### src/rtl/dm_lane_unit.sv
// Data-memory byte-lane unit: store lane steering and byte enables in M,
// load sub-word extraction with a stall-safe read-data hold buffer in W.
module dm_lane_unit (
    input  logic        i_clk,
    input  logic        i_reset,
    input  logic        i_m_en,
    input  logic [3:0]  i_m_op,
    input  logic [31:0] i_m_addr,
    input  logic [31:0] i_m_wdata,
    input  logic        i_stall,
    input  logic        i_flush,
    output logic [31:0] o_dm_addr,
    output logic [3:0]  o_dm_be,
    output logic [31:0] o_dm_wdata,
    input  logic [31:0] i_dm_rdata,
    output logic        o_m_adel,
    output logic        o_m_ades,
    output logic        o_w_valid,
    output logic [31:0] o_w_ldata
);
    typedef enum logic [3:0] {
        OP_NONE = 4'd0,
        OP_LW   = 4'd1,
        OP_LH   = 4'd2,
        OP_LHU  = 4'd3,
        OP_LB   = 4'd4,
        OP_LBU  = 4'd5,
        OP_SW   = 4'd6,
        OP_SH   = 4'd7,
        OP_SB   = 4'd8
    } op_t;

    logic        w_is_load;
    logic        w_is_store;
    logic        w_mis;
    logic [3:0]  w_be_raw;
    logic [31:0] w_wdata;
    logic        w_adv;

    op_t         r_w_op;
    logic [1:0]  r_w_lo;
    logic        r_w_valid;
    logic        r_hold_valid;
    logic [31:0] r_hold_data;

    logic [31:0] w_src;
    logic [15:0] w_half;
    logic [7:0]  w_byte;
    logic [31:0] w_ext;

    always_comb begin
        w_is_load  = 1'b0;
        w_is_store = 1'b0;
        w_mis      = 1'b0;
        w_be_raw   = 4'b0000;
        w_wdata    = i_m_wdata;
        case (i_m_op)
            OP_LW: begin
                w_is_load = 1'b1;
                w_mis     = |i_m_addr[1:0];
            end
            OP_LH, OP_LHU: begin
                w_is_load = 1'b1;
                w_mis     = i_m_addr[0];
            end
            OP_LB, OP_LBU: begin
                w_is_load = 1'b1;
            end
            OP_SW: begin
                w_is_store = 1'b1;
                w_mis      = |i_m_addr[1:0];
                w_be_raw   = 4'b1111;
            end
            OP_SH: begin
                w_is_store = 1'b1;
                w_mis      = i_m_addr[0];
                w_be_raw   = i_m_addr[1] ? 4'b1100 : 4'b0011;
                w_wdata    = {2{i_m_wdata[15:0]}};
            end
            OP_SB: begin
                w_is_store = 1'b1;
                w_be_raw   = 4'b0001 << i_m_addr[1:0];
                w_wdata    = {4{i_m_wdata[7:0]}};
            end
            default: begin
                w_is_load  = 1'b0;
                w_is_store = 1'b0;
            end
        endcase
    end

    // A stalled store must not write; it commits on the cycle stall drops.
    assign o_dm_addr  = {i_m_addr[31:2], 2'b00};
    assign o_dm_wdata = w_wdata;
    assign o_dm_be    = (i_m_en && w_is_store && !w_mis && !i_stall)
                        ? w_be_raw : 4'b0000;
    assign o_m_adel   = i_m_en & w_is_load & w_mis;
    assign o_m_ades   = i_m_en & w_is_store & w_mis;
    assign w_adv      = i_m_en & w_is_load & ~w_mis & ~i_flush;

    always_ff @(posedge i_clk) begin
        if (i_reset) begin
            r_w_op       <= OP_NONE;
            r_w_lo       <= 2'b00;
            r_w_valid    <= 1'b0;
            r_hold_valid <= 1'b0;
            r_hold_data  <= 32'h0;
        end else if (i_stall) begin
            if (r_w_valid && !r_hold_valid) begin
                r_hold_data  <= i_dm_rdata;
                r_hold_valid <= 1'b1;
            end
        end else begin
            r_hold_valid <= 1'b0;
            if (w_adv) begin
                r_w_op    <= op_t'(i_m_op);
                r_w_lo    <= i_m_addr[1:0];
                r_w_valid <= 1'b1;
            end else begin
                r_w_op    <= OP_NONE;
                r_w_valid <= 1'b0;
            end
        end
    end

    // DM word is only on the bus the first W cycle; later cycles use the copy.
    assign w_src  = r_hold_valid ? r_hold_data : i_dm_rdata;
    assign w_half = r_w_lo[1] ? w_src[31:16] : w_src[15:0];
    assign w_byte = w_src[{r_w_lo, 3'b000} +: 8];

    always_comb begin
        case (r_w_op)
            OP_LW:   w_ext = w_src;
            OP_LH:   w_ext = {{16{w_half[15]}}, w_half};
            OP_LHU:  w_ext = {16'h0, w_half};
            OP_LB:   w_ext = {{24{w_byte[7]}}, w_byte};
            OP_LBU:  w_ext = {24'h0, w_byte};
            default: w_ext = 32'h0;
        endcase
    end

    assign o_w_valid = r_w_valid;
    assign o_w_ldata = r_w_valid ? w_ext : 32'h0;
endmodule
### config.mk
export PLATFORM = asap7
export DESIGN_NAME = dm_lane_unit
export DESIGN_NICKNAME = d
export VERILOG_FILES = /design/src/rtl/dm_lane_unit.sv
export SDC_FILE = /design/constraint.sdc
export NUM_CORES = 1
export LEC_CHECK = 0
export BUFFER_PORTS_ARGS = -buffer_cell BUFx2_ASAP7_75t_R
export CAP_MARGIN = 20
export CORE_ASPECT_RATIO = 1.75
export CORE_MARGIN = 1
export CORE_UTILIZATION = 54
export CORNER = WC
export DETAILED_ROUTE_END_ITERATION = 16
export MAX_ROUTING_LAYER = M5
export PLACE_DENSITY = 0.89
export SKIP_LAST_GASP = 1
export SLEW_MARGIN = 15
export SYNTH_ARGS = -nofsm -noshare
export SYNTH_HDL_FRONTEND = slang
export SYNTH_SLANG_ARGS = --single-unit
### constraint.sdc
# times in ps, capacitances in fF
create_clock -name i_clk -period 1110 [get_ports i_clk]
set_clock_uncertainty 15 [all_clocks]
set_input_delay 0 -clock i_clk [delete_from_list [all_inputs] [get_ports i_clk]]
set_output_delay 0 -clock i_clk [all_outputs]
set_load 1 [all_outputs]
==> flow_metrics.env, run 1 <==
export IMPL_timing_final_ws_setup_ps=415
export IMPL_drt_iter0_markers=114
export IMPL_tightest_slew_ps=223
export IMPL_yosysSeqAreaShare=0.192
export IMPL_fin_cells=819
export IMPL_slew_violations=0
export IMPL_grt_pass1_wl_mm=2.59
export IMPL_hold_violations=0
export IMPL_grt_usage=0.163
export IMPL_firstDrtPassIters=4
export IMPL_slew_headroom=0.303
export IMPL_crit_start="r_hold_valid$_SDFFE_PP0P_"
export IMPL_powerDensity_nw_per_um2=1120
export IMPL_synthTopCellsByArea="DFFHQNx1 19%, OA211x2 13%, BUFx2 12%"
export IMPL_worstSetupEndpoint="o_w_ldata[15]"
export IMPL_via_count=5828
export IMPL_wl_m4_um=216
export IMPL_vdd_drop_max_mv=0.490
export IMPL_arrival_ps=680
export IMPL_worst_setup_path_end_kind="output port"
export IMPL_place_ws_ps=520
export IMPL_yosys_top_cells_count="95 x BUFx2, 75 x AO21x1, 66 x NAND2x1, 66 x OA211x2, 43 x AND2x2"
export IMPL_setup_violations=0
export IMPL_wl_m3_um=861
export IMPL_wl_m2_um=467
export IMPL_crit_path_top_delay_cell="DFFHQNx2"
export IMPL_cp_depth=7
export IMPL_io_pins=208
export IMPL_r2r_slack_ps=513
export IMPL_drive_above_1_share=0.605
export IMPL_cts_buffers=5
export IMPL_place_gp_congestion=0.668
export IMPL_tritoncts="built"
export IMPL_status="complete, no violations"
export IMPL_dp_hpwl_mm=1.12
export IMPL_ys_flop_type="DFFHQNx1"
export IMPL_crit_buf_inv=2
export IMPL_post_route_util=0.679
export IMPL_grt_pass1_vias=5719
export IMPL_max_stage_delay_ps=171
export IMPL_crit_family="simple AND/OR/NAND/NOR gates"
export IMPL_htree_levels=2
export IMPL_initial_core_util=0.546
export IMPL_power_total_mw=0.0826
export IMPL_drc=0
export IMPL_cp_start_kind="flip-flop"
export IMPL_chipHeight_um=15.9
export IMPL_wl_mm=1.67
export IMPL_rows=51
export IMPL_die_width_um=9.92
export IMPL_synth_area_per_cell_um2=0.107
export IMPL_fillers=518
export IMPL_design_area_um2=73.7
export IMPL_cts_resized=0
export IMPL_wl_per_cell_um=2.04
export IMPL_critical_path_class="reg2out"
export IMPL_worstReg2RegStart="r_hold_valid$_SDFFE_PP0P_"
export IMPL_synth_top_cell_area_share=0.192
export IMPL_ys_warnings_count=1
export IMPL_reg2reg_depth=4
export IMPL_post_route_period_util=0.626
export IMPL_clock_sinks=39
export IMPL_root_buffer="BUFx4"
export IMPL_cts_buffer_depth=2
export IMPL_ant_nets=0
export IMPL_fin_crit_ps=695
export IMPL_yosysMostFrequentCell="BUFx2"
export IMPL_ys_seq_elements=39
export IMPL_syn_area_um2=59.3
export IMPL_yosysTopAreaCell="DFFHQNx1"
export IMPL_r2r_end="r_hold_data[12]$_SDFFE_PP0P_"
export IMPL_ys_types=36
export IMPL_path_cells="BUFx2 > AND2x2 > OR3x1 > AO21x1 > AND4x1 > AO21x1 > BUFx2"
export IMPL_hp_class="in2reg"
export IMPL_holdWs_ps=3.24
export IMPL_portBuffers=145
export IMPL_worstPathMaxFanout=28
export IMPL_die_area_um2=157
export IMPL_rsz0062_at_grt="no"
export IMPL_insertedDiodeCount=0
export IMPL_nets=821
export IMPL_clkTransAtPathRegs_ps=40
export IMPL_p_leak_nw=1040
export IMPL_clk_latency_ps=82
export IMPL_dp_cells=696
export IMPL_synthCells=556
export IMPL_drv_cap=0
export IMPL_cp_required_ps=1095
export IMPL_grt_overflow=0
export IMPL_syn_to_final_growth_pct=24.3
export IMPL_fin_tns_setup_ps=0
export IMPL_place_area_um2=64.3
export IMPL_fp_coreArea_um2=109
export IMPL_grt_max_degree=48
export IMPL_synthArstFlopShare=0
export IMPL_fmax_mhz=1440
export IMPL_via_per_inst=7.12
layer usage:
layer  GRT usage  up-vias  share of wire
M7             -        -              0
M4        0.0436      137           0.13
M6             -        0              0
M1             -     2197              -
M5        0.0612        0          0.077
M2         0.224     2898           0.28
M3         0.278      596           0.51
final cells by class:
| cell class | count | area [um2] | share of cell area |
|---|---|---|---|
| Clock buffer | 6 | 0.714 | 0.00969 |
| Clock inverter | 2 | 0.175 | 0.00237 |
| Inverter | 29 | 1.33 | 0.0180 |
| Multi-Input combinational cell | 372 | 37.3 | 0.506 |
| Sequential cell | 39 | 11.4 | 0.155 |
| Tap cell | 102 | 2.97 | 0.0403 |
| Tie cell | 2 | 0.0875 | 0.00119 |
| Timing Repair Buffer | 267 | 19.8 | 0.268 |
sequential cells by signal, indices dropped and copies added (netlist names):
signal and cells:
r_hold_data 32, r_w_lo 2, r_w_op 3, r_hold_valid 1, o_w_valid 1
logic make-up after synthesis:
| logic type | share of synthesized area |
|---|---|
| flip-flops | 0.192 |
| AND/OR/NAND/NOR | 0.256 |
| other | 0.000737 |
| buffers and inverters | 0.179 |
| AO/OA/AOI/OAI | 0.372 |
worst reg2reg max path, stage delays in order, from the launching register on:
cell and delay, ps:
DFFHQNx2 174, INVx3 132, OR3x1 57, BUFx2 108
OA211x2 93
layout by cell type, fill, tap and decap left out, types with 15 or more instances in the layout:
| cell | Yosys | routed |
|---|---|---|
| NAND2x1 | 66 | 66 |
| OA211x2 | 66 | 66 |
| BUFx2 | 95 | 263 |
| AO21x1 | 75 | 75 |
| AND2x2 | 43 | 43 |
| NOR2x1 | 22 | 22 |
| AO32x1 | 15 | 15 |
| DFFHQNx1 | 39 | 37 |
| OA21x2 | 30 | 30 |
| INVx1 | 27 | 26 |
power by group:
part | internal, mW | switching (mW)
combinational | 0.0146 | 0.0111
clock | 0.0101 | 0.0120
sequential | 0.0332 | 0.000531
worst min-delay path by stage:
stage | slack, ps | to | from | depth (start not counted)
floorplan | -24 | o_w_valid$_SDFFE_PP0N_ | i_reset | 1
finish | 3 | r_hold_data[29]$_SDFFE_PP0P_ | i_dm_rdata[29] | 4
global placement | -15 | o_dm_addr[11] | i_m_addr[11] | 0
CTS | 3 | r_hold_data[29]$_SDFFE_PP0P_ | i_dm_rdata[29] | 4
detailed placement | -15 | o_dm_addr[11] | i_m_addr[11] | 0
global route | 0.9 | r_hold_data[10]$_SDFFE_PP0P_ | i_dm_rdata[10] | 4
repair_timing:
item,in CTS,in global routing
setup endpoints to repair,0,0
setup buffers,0,0
hold endpoints to repair,69,0
hold buffers,113,0
No activity file was read; power rests on OpenSTA's default activity.
==> run 2: changes to the inputs <==
--- a/config.mk
+++ b/config.mk
@@ -5,15 +5,16 @@
 export SDC_FILE = /design/constraint.sdc
 export NUM_CORES = 1
 export LEC_CHECK = 0
+export ABC_AREA = 1
 export BUFFER_PORTS_ARGS = -buffer_cell BUFx2_ASAP7_75t_R
 export CAP_MARGIN = 20
 export CORE_ASPECT_RATIO = 1.75
 export CORE_MARGIN = 1
-export CORE_UTILIZATION = 54
+export CORE_UTILIZATION = 51
 export CORNER = WC
 export DETAILED_ROUTE_END_ITERATION = 16
 export MAX_ROUTING_LAYER = M5
-export PLACE_DENSITY = 0.89
+export PLACE_DENSITY = 0.83
 export SKIP_LAST_GASP = 1
 export SLEW_MARGIN = 15
 export SYNTH_ARGS = -nofsm -noshare
==> constraint.sdc (replaced) <==
# times in ps, capacitances in fF
create_clock -name i_clk -period 689 [get_ports i_clk]
set_clock_uncertainty 15 [all_clocks]
set_input_delay 0 -clock i_clk [delete_from_list [all_inputs] [get_ports i_clk]]
set_output_delay 0 -clock i_clk [all_outputs]
set_load 1 [all_outputs]
==> flow_metrics.env, run 2 <==
export IMPL_chipHeight_um=17.0
export IMPL_portBuffers=145
export IMPL_grt_pass1_wl_mm=2.83
export IMPL_status="complete, no violations"
export IMPL_hold_violations=0
export IMPL_slew_violations=0
export IMPL_worstReg2RegStart="o_w_valid$_SDFFE_PP0N_"
export IMPL_slew_headroom=0.207
export IMPL_cp_required_ps=674
export IMPL_yosysSeqAreaShare=0.173
export IMPL_io_pins=208
export IMPL_insertedDiodeCount=0
export IMPL_die_area_um2=180
export IMPL_design_area_um2=79.2
export IMPL_top_register="r_hold_data"
export IMPL_ant_nets=0
export IMPL_cts_setup_buffers=0
export IMPL_min_from="i_dm_rdata[17]"
export IMPL_wl_m2_um=484
export IMPL_crit_family="compound AO/OA/AOI/OAI gates"
export IMPL_largestRegisters="r_hold_data x32, r_w_op x3, r_w_lo x2"
export IMPL_setup_violations=0
export IMPL_place_gp_congestion=0.708
export IMPL_vdd_drop_max_mv=0.857
export IMPL_synthTopCellsByArea="DFFHQNx1 17%, BUFx2 11%, NOR2x1 11%"
export IMPL_yosysTopAreaCell="DFFHQNx1"
export IMPL_worst_hold_path_endpoint="r_hold_data[17]$_SDFFE_PP0P_"
export IMPL_yosys_top_cells_count="102 x BUFx2, 82 x NOR2x1, 64 x INVx1"
export IMPL_root_buffer="BUFx4"
export IMPL_ys_warnings_count=1
export IMPL_dp_hpwl_mm=1.36
export IMPL_rsz0062_at_grt="no"
export IMPL_wl_m4_um=216
export IMPL_ys_seq_elements=39
export IMPL_yosysMostFrequentCell="BUFx2"
export IMPL_drc=0
export IMPL_synthCells=636
export IMPL_via_per_inst=6.63
export IMPL_ys_flop_type="DFFHQNx1"
export IMPL_firstDrtPassIters=4
export IMPL_fmax_mhz=1630
export IMPL_r2r_end="r_hold_data[4]$_SDFFE_PP0P_"
export IMPL_synth_area_per_cell_um2=0.103
export IMPL_synthArstFlopShare=0
export IMPL_p_leak_nw=989
export IMPL_wl_m3_um=985
export IMPL_hp_class="in2reg"
export IMPL_fin_tns_setup_ps=0
export IMPL_post_route_period_util=0.890
export IMPL_final_cell_mix="249 x BUFx2, 82 x NOR2x1, 64 x INVx1"
export IMPL_fp_coreArea_um2=127
export IMPL_ys_types=29
export IMPL_r2r_slack_ps=255
export IMPL_clk_latency_ps=82
export IMPL_cts_buffer_depth=2
export IMPL_die_width_um=10.6
export IMPL_whs_path_depth=4
export IMPL_final_common_cell="BUFx2"
export IMPL_htree_levels=2
export IMPL_grt_overflow=0
export IMPL_initial_core_util=0.519
export IMPL_crit_buf_inv=2
export IMPL_powerDensity_nw_per_um2=1760
export IMPL_nets=882
export IMPL_wl_per_cell_um=2.05
export IMPL_tritoncts="built"
export IMPL_reg2reg_depth=5
export IMPL_arrival_ps=598
export IMPL_clkTransAtPathRegs_ps=38
export IMPL_via_count=5881
export IMPL_worst_setup_path_end_kind="output port"
export IMPL_tightest_slew_ps=254
export IMPL_cp_start_kind="flip-flop"
export IMPL_largest_register_ffs=32
export IMPL_power_total_mw=0.139
export IMPL_syn_area_um2=65.8
export IMPL_wl_mm=1.82
export IMPL_grt_pass1_vias=6012
export IMPL_syn_to_final_growth_pct=20.3
export IMPL_synth_top_cell_area_share=0.173
export IMPL_critical_path_class="reg2out"
export IMPL_rows=55
export IMPL_place_area_um2=71.4
export IMPL_grt_usage=0.161
export IMPL_critPathMostFrequentCell="AOI21x1"
export IMPL_drv_cap=0
export IMPL_worstPathMaxFanout=37
export IMPL_clock_sinks=39
export IMPL_max_stage_delay_ps=143
export IMPL_cts_buffers=5
export IMPL_grt_max_degree=38
export IMPL_path_cells="INVx11 > NAND2x2 > AOI21x1 > OAI21x1 > NAND2x2 > AOI21x1 > AOI21x1 > BUFx2"
export IMPL_fin_crit_ps=613
export IMPL_crit_path_top_delay_cell="DFFHQNx3"
export IMPL_drt_iter0_markers=123
export IMPL_drive_above_1_share=0.429
-- run 2: kinds of logic after synthesis --
kind of cell / synth area share
AOI/OAI and AO/OA: 0.358
and+or+nand+nor: 0.281
other: 0.000665
DFF: 0.173
buffers and inverters: 0.188
-- run 2: routing by layer --
metal	vias up	global-route usage	share of wire
M1	2305	-	-
M2	2968	0.202	0.27
M3	492	0.289	0.54
M4	116	0.0477	0.12
M5	0	0.0586	0.074
M6	0	-	0
M7	-	-	0
-- run 2: area by class of cell --
type	instances	area, um2
fillers	683	47.5
multi-input cells	411	42.0
repair buffers	249	18.2
flip-flops and latches	39	11.4
inverters	69	3.24
well taps	110	3.21
clock buffers	6	0.948
tie cells	2	0.0875
clock inverters	1	0.0729
-- run 2: where the power goes --
part	switching, mW	total (mW)	leakage, nW	internal [mW]
clock	0.0185	0.0407	19.2	0.0221
sequential	0.000637	0.0542	100	0.0535
combinational	0.0231	0.0442	870	0.0202
total	0.0423	0.139	989	0.0958
-- run 2: metrics by stage --
| stage | instances | setup WS (ps) | hold WS, ps | utilization |
|---|---|---|---|---|
| floorplan | 637 | 319 | -23.7 | - |
| global placement | 787 | 176 | -15.0 | 0.563 |
| detailed placement | 787 | 158 | -15.0 | 0.563 |
| CTS | 885 | 80.4 | 0.287 | 0.624 |
| global route | 887 | 57.8 | 0.357 | 0.625 |
| finish | 887 | 76.0 | 0.111 | 0.625 |
-- run 2: how the worst max path moves through the flow --
stage               slack, ps                      start             end  cells past startpoint
finish                     76  r_hold_valid$_SDFFE_PP0P_   o_w_ldata[30]                      8
detailed placement        158                  i_m_op[0]  o_dm_wdata[22]                      8
global route               58  r_hold_valid$_SDFFE_PP0P_   o_w_ldata[22]                      8
floorplan                 319  r_hold_valid$_SDFFE_PP0P_   o_w_ldata[21]                      8
CTS                        80  r_hold_valid$_SDFFE_PP0P_   o_w_ldata[27]                      8
global placement          176                  i_m_op[0]  o_dm_wdata[18]                      8
-- run 2: what timing repair did --
| item | CTS | global route |
|---|---|---|
| gates resized for setup | 0 | 0 |
| hold endpoints to repair | 69 | 2 |
| hold buffers | 91 | 2 |
-- run 2: worst reg2reg max path, stage delays in order (launching register included) --
cell	delay, ps
DFFHQNx2	152
INVx3	32
NAND2x2	18
BUFx2	89
OR3x1	72
OA211x2	56
==> run 3: changes to the inputs <==
--- a/config.mk
+++ b/config.mk
@@ -7,14 +7,13 @@
 export LEC_CHECK = 0
 export ABC_AREA = 1
 export BUFFER_PORTS_ARGS = -buffer_cell BUFx2_ASAP7_75t_R
-export CAP_MARGIN = 20
 export CORE_ASPECT_RATIO = 1.75
 export CORE_MARGIN = 1
-export CORE_UTILIZATION = 51
+export CORE_UTILIZATION = 40
 export CORNER = WC
 export DETAILED_ROUTE_END_ITERATION = 16
 export MAX_ROUTING_LAYER = M5
-export PLACE_DENSITY = 0.83
+export PLACE_DENSITY = 0.68
 export SKIP_LAST_GASP = 1
 export SLEW_MARGIN = 15
 export SYNTH_ARGS = -nofsm -noshare
==> flow_metrics.env, run 3 (synthesized netlist as in run 2, its figures left out) <==
export IMPL_root_buffer="BUFx4"
export IMPL_grt_usage=0.128
export IMPL_cts_buffer_depth=2
export IMPL_slew_violations=0
export IMPL_wl_mm=1.80
export IMPL_ff_latch_area_um2=11.4
export IMPL_fp_coreArea_um2=162
export IMPL_drt_iter0_markers=185
export IMPL_portBuffers=145
export IMPL_worst_setup_path_end_kind="output port"
export IMPL_largestRegisters="r_hold_data x32, r_w_op x3, r_w_lo x2"
export IMPL_post_route_period_util=0.947
export IMPL_largest_register_ffs=32
export IMPL_initial_core_util=0.407
export IMPL_place_gp_congestion=0.671
export IMPL_cp_start_kind="flip-flop"
export IMPL_fmax_mhz=1530
export IMPL_place_ws_ps=135
export IMPL_min_from="i_dm_rdata[20]"
export IMPL_clk_latency_ps=81
export IMPL_die_width_um=11.7
export IMPL_worstPathMaxFanout=37
export IMPL_slew_headroom=0.207
export IMPL_cts_buffers=5
export IMPL_cp_required_ps=674
export IMPL_grt_pass1_vias=5825
export IMPL_ant_nets=0
export IMPL_final_cell_mix="245 x BUFx2, 82 x NOR2x1, 64 x INVx1"
export IMPL_rsz0062_at_grt="no"
export IMPL_io_pins=208
export IMPL_dp_cells=801
export IMPL_critPathMostFrequentCell="AOI21x1"
export IMPL_worstReg2RegStart="r_hold_valid$_SDFFE_PP0P_"
export IMPL_status="complete, no violations"
export IMPL_rows=62
export IMPL_holdWs_ps=0.639
export IMPL_fin_tns_setup_ps=0
export IMPL_max_stage_delay_ps=168
export IMPL_power_total_mw=0.133
export IMPL_grt_pass1_wl_mm=2.82
export IMPL_grt_max_degree=38
export IMPL_dp_hpwl_mm=1.37
export IMPL_drv_cap=0
export IMPL_fin_cells=900
export IMPL_grt_overflow=0
export IMPL_tritoncts="built"
export IMPL_insertedDiodeCount=0
export IMPL_hold_violations=0
export IMPL_final_common_cell="BUFx2"
export IMPL_reg2reg_depth=4
export IMPL_place_area_um2=71.8
export IMPL_hp_class="in2reg"
export IMPL_setup_violations=0
export IMPL_post_route_util=0.492
export IMPL_clock_sinks=39
export IMPL_firstDrtPassIters=4
export IMPL_design_area_um2=79.5
export IMPL_nets=880
export IMPL_path_cells="INVx11 > NAND2x2 > AOI21x1 > OAI21x1 > NAND2x2 > AOI21x1 > AOI21x1 > BUFx2"
export IMPL_drive_above_1_share=0.428
export IMPL_htree_levels=2
export IMPL_timing_final_ws_setup_ps=36.6
export IMPL_syn_to_final_growth_pct=20.9
export IMPL_p_leak_nw=995
export IMPL_wl_per_cell_um=2.00
export IMPL_fillers=898
export IMPL_crit_path_top_delay_cell="DFFHQNx3"
export IMPL_via_count=5686
export IMPL_drc=0
export IMPL_arrival_ps=637
export IMPL_top_register="r_hold_data"
export IMPL_vdd_drop_max_mv=0.783
export IMPL_whs_path_depth=4
export IMPL_die_area_um2=222
export IMPL_tightest_slew_ps=254
export IMPL_fin_crit_ps=652
export IMPL_clkTransAtPathRegs_ps=37
export IMPL_powerDensity_nw_per_um2=1670
export IMPL_cts_setup_buffers=0
export IMPL_via_per_inst=6.32
export IMPL_critical_path_class="reg2out"
export IMPL_chipHeight_um=19.0
export IMPL_multi_input_area_um2=42.0
export IMPL_crit_start="r_hold_valid$_SDFFE_PP0P_"
[run 3: final timing paths]
kind                             endpoint  slack, ps
max                         o_w_ldata[29]         37
min          r_hold_data[20]$_SDFFE_PP0P_        0.6
max reg2reg   r_hold_data[0]$_SDFFE_PP0P_        186
min reg2reg        r_w_op[2]$_SDFFE_PP0N_         94
[run 3: power breakdown]
| group | switching (mW) | internal (mW) | leakage (nW) |
|---|---|---|---|
| sequential | 0.000587 | 0.0535 | 100 |
| combinational | 0.0229 | 0.0201 | 881 |
| clock | 0.0172 | 0.0172 | 14.4 |
[run 3: what timing repair did]
action,in CTS,in global routing
resized for setup,0,0
hold endpoints to repair,69,4
hold buffers,85,4
endpoints found under the setup margin,0,0
[run 3: final cells by class]
type,count,share of cell area
clock buffer,8,0.0108
inverter,69,0.0407
multi-input combinational,411,0.528
sequential,39,0.144
tap,124,0.0455
tie,2,0.00110
timing repair buffer,247,0.230
[run 3: worst max-delay path, delay by kind of cell (launching register included)]
kind	cells	cell delay, ps
compound gates	4	216
flops	1	168
buf+inv	2	98
simple gates	2	62
[run 3: per-layer routing]
metal / wire [um] / share of wire / global-route usage
M2: 542 / 0.30 / 0.174
M3: 996 / 0.55 / 0.228
M4: 172 / 0.095 / 0.0349
M5: 92 / 0.051 / 0.0355
M6: 0 / 0 / -
M7: 0 / 0 / -
